--- src/rtl/rfft_stream_io.sv ---
// -----------------------------------------------------------------------------
// rfft_stream_io
//
// Streaming front/back end for a word-oriented real-FFT core. Incoming samples
// are packed four at a time into core words and written to the core during
// its I/O phase. Once the core raises done, the words are read back one at a
// time and replayed as a sample stream.
//
// Frame size: 2^ADDR_W words of 4 samples (256 samples at defaults).
//
// Optional feature (compile-time macro):
//   RFFT_STREAM_IO_BITREV_EN  - read addresses are the ADDR_W-bit bit-reversal
//                               of the read index, so a core that leaves its
//                               result in bit-reversed word order streams out
//                               in natural order. Write addressing is the same
//                               with or without the macro.
//
// Ports
//   Clk              rising-edge clock for all logic
//   Reset            synchronous, active-high reset
//   s_data/s_valid/s_ready        input sample stream
//   m_data/m_valid/m_ready/m_last output sample stream, m_last on final sample
//   Addr             core word address (write address or read address)
//   Din0..Din3       core write lanes, lane 0 = earliest sample of the word
//   Input            core I/O-phase enable
//   Write            core write strobe, one cycle per word
//   done             core completion flag (rising edge honoured in WAIT only)
//   Dout0..Dout3     core read lanes, valid one cycle after the read address
//   busy             high whenever the block is not IDLE
// -----------------------------------------------------------------------------
module rfft_stream_io #(
  parameter int WIDTH  = 16,
  parameter int ADDR_W = 6
) (
  input  logic              Clk,
  input  logic              Reset,
  // input sample stream
  input  logic [WIDTH-1:0]  s_data,
  input  logic              s_valid,
  output logic              s_ready,
  // output sample stream
  output logic [WIDTH-1:0]  m_data,
  output logic              m_valid,
  input  logic              m_ready,
  output logic              m_last,
  // core interface
  output logic [ADDR_W-1:0] Addr,
  output logic [WIDTH-1:0]  Din0,
  output logic [WIDTH-1:0]  Din1,
  output logic [WIDTH-1:0]  Din2,
  output logic [WIDTH-1:0]  Din3,
  output logic              Input,
  output logic              Write,
  input  logic              done,
  input  logic [WIDTH-1:0]  Dout0,
  input  logic [WIDTH-1:0]  Dout1,
  input  logic [WIDTH-1:0]  Dout2,
  input  logic [WIDTH-1:0]  Dout3,
  output logic              busy
);

  // Sample counter covers a whole frame: word index in the upper bits,
  // lane index in the lowest two bits.
  localparam int CNT_W = ADDR_W + 2;

  typedef enum logic [2:0] {
    IDLE,
    LOAD,
    WAIT,
    READ,
    CAP,
    SEND
  } state_t;

  state_t state, state_nxt;

  logic [CNT_W-1:0]  samp_cnt;   // samples accepted in the current frame
  logic [WIDTH-1:0]  lane [3];   // lanes 0..2; lane 3 comes straight from s_data
  logic [WIDTH-1:0]  din_q [4];  // word presented to the core
  logic              write_q;    // write strobe, one cycle after a word completes
  logic [ADDR_W-1:0] waddr_q;    // word address of the pending/last write
  logic [ADDR_W-1:0] rd_idx;     // read-back word index
  logic [ADDR_W-1:0] rd_addr;    // core address for rd_idx
  logic [1:0]        k;          // output lane within the captured word
  logic [WIDTH-1:0]  obuf [4];   // captured read word
  logic              done_q;

  logic s_fire;
  logic m_fire;
  logic done_rise;
  logic word_full;
  logic frame_full;
  logic last_lane;
  logic last_word;

  // ---------------------------------------------------------------------------
  // Handshake and terminal-count decodes
  // ---------------------------------------------------------------------------
  assign s_fire     = s_valid && s_ready;
  assign m_fire     = m_valid && m_ready;
  assign done_rise  = done && !done_q;
  assign word_full  = s_fire && (samp_cnt[1:0] == 2'd3);
  assign frame_full = s_fire && (samp_cnt == '1);
  assign last_lane  = (k == 2'd3);
  assign last_word  = (rd_idx == '1);

  // ---------------------------------------------------------------------------
  // Read address mapping
  // ---------------------------------------------------------------------------
`ifdef RFFT_STREAM_IO_BITREV_EN
  always_comb begin
    rd_addr = '0;
    for (int b = 0; b < ADDR_W; b++) begin
      rd_addr[b] = rd_idx[ADDR_W-1-b];
    end
  end
`else
  assign rd_addr = rd_idx;
`endif

  // ---------------------------------------------------------------------------
  // Next-state logic
  // ---------------------------------------------------------------------------
  // NOTE: every signal assigned in a combinational block gets a default at the
  // top; a path that leaves it unassigned would otherwise infer a latch.
  always_comb begin
    state_nxt = state;
    unique case (state)
      IDLE: if (s_fire) state_nxt = LOAD;
      // The last word's write strobe fires during the first WAIT cycle, so
      // s_ready is already low there and a 257th sample can never slip in.
      LOAD: if (frame_full) state_nxt = WAIT;
      WAIT: if (done_rise) state_nxt = READ;
      READ: state_nxt = CAP;
      CAP:  state_nxt = SEND;
      SEND: begin
        if (m_fire && last_lane) begin
          state_nxt = last_word ? IDLE : READ;
        end
      end
      default: state_nxt = IDLE;
    endcase
  end

  // ---------------------------------------------------------------------------
  // Outputs
  // ---------------------------------------------------------------------------
  // Combinational outputs are forced to their idle values while Reset is high
  // so the reset cycle itself presents a quiet interface, whatever state the
  // register still holds.
  always_comb begin
    s_ready = 1'b0;
    m_valid = 1'b0;
    m_last  = 1'b0;
    m_data  = '0;
    Input   = 1'b0;
    Write   = 1'b0;
    Addr    = '0;
    busy    = 1'b0;
    if (!Reset) begin
      busy    = (state != IDLE);
      s_ready = (state == IDLE) || (state == LOAD);
      Write   = write_q;
      // Input also covers the final write, which lands in the first WAIT cycle.
      Input   = (state == LOAD) || (state == READ) || write_q;
      // The read address is held through CAP/SEND; otherwise show the write
      // address so Addr and Write are always coherent.
      if ((state == READ) || (state == CAP) || (state == SEND)) begin
        Addr = rd_addr;
      end else begin
        Addr = waddr_q;
      end
      if (state == SEND) begin
        m_valid = 1'b1;
        m_data  = obuf[k];
        m_last  = last_lane && last_word;
      end
    end
  end

  assign Din0 = din_q[0];
  assign Din1 = din_q[1];
  assign Din2 = din_q[2];
  assign Din3 = din_q[3];

  // ---------------------------------------------------------------------------
  // State and datapath registers
  // ---------------------------------------------------------------------------
  // NOTE: sequential state uses non-blocking assignments only, so every
  // register samples the pre-edge value of every other register.
  always_ff @(posedge Clk) begin
    if (Reset) begin
      state    <= IDLE;
      samp_cnt <= '0;
      write_q  <= 1'b0;
      waddr_q  <= '0;
      rd_idx   <= '0;
      k        <= '0;
      done_q   <= 1'b0;
      // NOTE: these lane arrays are a handful of flops, not a RAM, so they are
      // cleared on reset like any other register; a real memory would not be.
      for (int i = 0; i < 3; i++) begin
        lane[i] <= '0;
      end
      for (int i = 0; i < 4; i++) begin
        din_q[i] <= '0;
        obuf[i]  <= '0;
      end
    end else begin
      state   <= state_nxt;
      done_q  <= done;
      write_q <= word_full;

      // Input packing: lanes 0..2 are parked; the 4th sample goes straight
      // into the write word so the next sample can be taken without a stall.
      if (s_fire) begin
        case (samp_cnt[1:0])
          2'd0:    lane[0] <= s_data;
          2'd1:    lane[1] <= s_data;
          2'd2:    lane[2] <= s_data;
          default: ;
        endcase
        samp_cnt <= frame_full ? '0 : samp_cnt + CNT_W'(1);
      end

      if (word_full) begin
        din_q[0] <= lane[0];
        din_q[1] <= lane[1];
        din_q[2] <= lane[2];
        din_q[3] <= s_data;
        waddr_q  <= samp_cnt[CNT_W-1:2];
      end

      // Core read data is valid the cycle after the address (CAP).
      if (state == CAP) begin
        obuf[0] <= Dout0;
        obuf[1] <= Dout1;
        obuf[2] <= Dout2;
        obuf[3] <= Dout3;
      end

      if (m_fire) begin
        k <= last_lane ? '0 : k + 2'd1;
        if (last_lane) begin
          rd_idx <= last_word ? '0 : rd_idx + ADDR_W'(1);
          if (last_word) begin
            waddr_q <= '0;
          end
        end
      end
    end
  end

endmodule

--- config.mk ---
export PLATFORM = ihp-sg13g2
export DESIGN_NAME = rfft_stream_io
export DESIGN_NICKNAME = d
export VERILOG_FILES = /design/src/rtl/rfft_stream_io.sv
export SDC_FILE = /design/constraint.sdc
export NUM_CORES = 1
export LEC_CHECK = 0
export ABC_AREA = 1
export BUFFER_PORTS_ARGS = -buffer_cell sg13g2_buf_2
export CORE_AREA = 17 17 182 226
export DETAILED_ROUTE_END_ITERATION = 8
export DIE_AREA = 0 0 199 243
export GPL_TIMING_DRIVEN = 0
export HOLD_SLACK_MARGIN = 0.12
export PLACE_DENSITY = 0.74
export SLEW_MARGIN = 5
export SYNTH_ARGS = -nofsm -noshare
export SYNTH_HDL_FRONTEND = slang
export SYNTH_SLANG_ARGS = --single-unit
export TNS_END_PERCENT = 100
--- constraint.sdc ---
create_clock -name Clk -period 3.2 [get_ports Clk]
set_clock_uncertainty 0.1 [all_clocks]
set_input_delay 0.16 -clock Clk [delete_from_list [all_inputs] [get_ports Clk]]
set_output_delay 0.16 -clock Clk [all_outputs]
set_load 0.03 [all_outputs]
==> results.py <==
metrics = {
    "route": {
        "detail_route.iter0.violations": 583,
        "drt-metal2-wl_um": 20900,
        "drtAntennaViolNets": 0,
        "detail_route.first_pass.iterations": 5,
        "wl_metal3_um": 16700,
        "dr_total_vias": 8264,
        "wl_per_cell_um": 25.6,
        "drcViolationCount": 0,
        "wl_um": 40100,
        "wl_metal4_um": 2380,
        "vias_per_cell": 5.27,
    },
    "final_layout": {
        "finish.net_count": 1651,
        "drive_above_1_share_pct": 18.8,
        "antenna_cells": 0,
        "layout_commonest_cell": "o21ai_1",
        "fillCellCount": 1587,
        "final_cell_mix": "o21ai_1, buf_2, nand2_1, dfrbpq_1, tiehi",
        "syn2layout_area_growth_pct": 37.2,
        "fin_util_pct": 68.4,
    },
    "timing": {
        "worst_hold_slack_ns": 0.187,
        "setup_violations": 0,
        "rsz0062_at_grt": "no",
        "layout_min_cycle_time_ns": 2.12,
        "tns_ns": 0,
        "maxSlewViolCount": 0,
        "finalCritPeriodShare_pct": 66.3,
        "worst_pin_slew_ns": 0.333,
        "fmax_mhz": 471,
        "hold_viol": 0,
        "max_slew_margin_pct": 86.7,
        "drv_fanout": 0,
    },
    "critical_path": {
        "crit_path_start_kind": "primary input",
        "critical_path_class": "in -> reg",
        "cp.required_ns": 3.25,
        "endpoint_kind": "register",
        "cp_max_fo": 8,
        "cp.arrival_ns": 2.18,
        "ff2ff_path_depth": 14,
    },
    "clock_network": {
        "hold_buffers": 84,
        "cts_buffers": 31,
        "cts_tree": "done",
        "cts-resized-gates": 0,
        "ctsHtreeMaxLevel": 2,
        "postCtsSetupBuffers": 0,
        "cts.clk_slew.worst_paths_ns": 0.03,
        "clockBufferDepth": 3,
        "cts.sinks": 205,
        "cts-root-buf": "buf_8",
        "insertion_delay_ns": 0.29,
    },
    "global_routing": {
        "grt_pass1_wl_um": 60300,
        "grt_use_total_pct": 10.9,
        "antenna_found_initial": 0,
        "grt_pass1_vias": 8472,
        "grt_max_degree": 11,
        "grt_overflow": 0,
    },
    "die": {
        "initial_core_util_pct": 49.9,
        "fp.coreArea_um2": 33600,
        "die_area_um2": 48400,
        "die_h_um": 243,
        "io-pin-count": 177,
        "num_rows": 54,
        "n_tap_cell": 0,
        "fp.dieW_um": 199,
    },
    "place": {
        "place_congestion": 0.517,
        "io_buffer_count": 175,
        "hpwlAfterDp_um": 29200,
    },
    "yosys": {
        "synth_cells": 1017,
        "synthDistinctLibCells": 26,
        "synth_top_cell_by_area": "dfrbpq_1",
        "synthTopCellsByArea": "dfrbpq_1, o21ai_1, nand2_1",
        "ys_ff_latch": 205,
        "ys_seq_area_share_pct": 59.9,
        "synth_top_area_share_pct": 59.9,
        "yosys_warnings": 1,
        "netlist_area_um2": 16800,
        "avgSynthCellArea_um2": 16.5,
    },
    "min_path": {
        "hp-class": "reg -> reg",
        "worstHoldPathCells": 2,
    },
    "status": {
        "status": "completed",
    },
    "job": {
        "max-cap-violations": 0,
    },
    "power": {
        "powerDensity_nw_per_um2": 283,
        "leakagePower_nw": 824,
        "ir_drop_mv": 7.14,
    },
}
-- flip-flops by register name, summed over array words and instances, names as in the netlist, named ones only --
signal and flops:
din_q 64, lane 48, samp_cnt 8, state 3, write_q 1, k 2
waddr_q 6, obuf 64, rd_addr 6, done_q 1
-- path summary, 6_finish.rpt --
path	from	end	slack, ns
setup / recovery	Reset	din_q[1][9]	1.08
hold / removal	din_q[1][5]	din_q[1][5]	0.19
setup reg to reg	state[1]	din_q[1][9]	1.12
hold reg to reg	din_q[1][5]	din_q[1][5]	0.19
-- critical path: stages --
cell and delay, ns:
dlygate4sd3_1 0.35, buf_4 0.13, nor3_2 0.05, nand2_2 0.10, nor2_2 0.06, buf_8 0.09, inv_8 0.03, buf_1 0.21
nand2_2 0.16, inv_8 0.05, buf_1 0.29, buf_8 0.16, buf_1 0.17, nand2_1 0.10, o21ai_1 0.06
-- synth_stat cells (all sizes together) --
cell / instances
nand2: 222
o21ai: 219
dfrbpq: 205
inv: 159
a21oi: 72
buf: 61
nor2: 45
nor3: 13
nand3: 6
nor2b: 5
a21o: 2
and2: 2
nand2b: 2
nor4: 2
nand4: 1
tiehi: 1
-- area by class of cell --
type	count	area, um^2	area share (%)
Clock buffer	34	1410	6.14
Tie cell	205	1490	6.47
Multi-Input combinational cell	591	5010	21.8
Buffer	61	798	3.47
Sequential cell	205	10000	43.7
Timing Repair Buffer	312	3340	14.5
Inverter	159	905	3.94
-- routing by layer --
layer / GRT usage (%) / part of all wire (%) / up-vias
Metal1: - / - / 4283
Metal2: 27.9 / 52 / 3655
Metal3: 16.1 / 42 / 318
Metal4: 0.736 / 6.0 / 8
Metal5: 0 / 0.075 / -
-- per-stage QoR --
step                      area, um^2  setup WS, ns  std cells  power [mW]
after floorplan                18200          1.80       1221        4.12
after global placement         19800          1.78       1396        4.27
after detailed placement       20200          1.07       1447        4.31
after CTS                      23000          1.03       1565        6.50
after global routing           23000         0.882       1567        6.68
final                          23000          1.08       1567        6.50
-- kinds of logic after synthesis --
kind of cell           share of synthesized area (%)
AOI/OAI and AO/OA                               15.9
other                                         0.0433
DFF                                             59.9
buffers and inverters                           10.2
and+or+nand+nor                                 14.0
-- power by group --
part,switching [mW],internal [mW]
registers,0.0375,3.68
logic,0.380,0.264
clock network,0.735,1.40
Note: power is estimated with default switching activity, not from simulation.
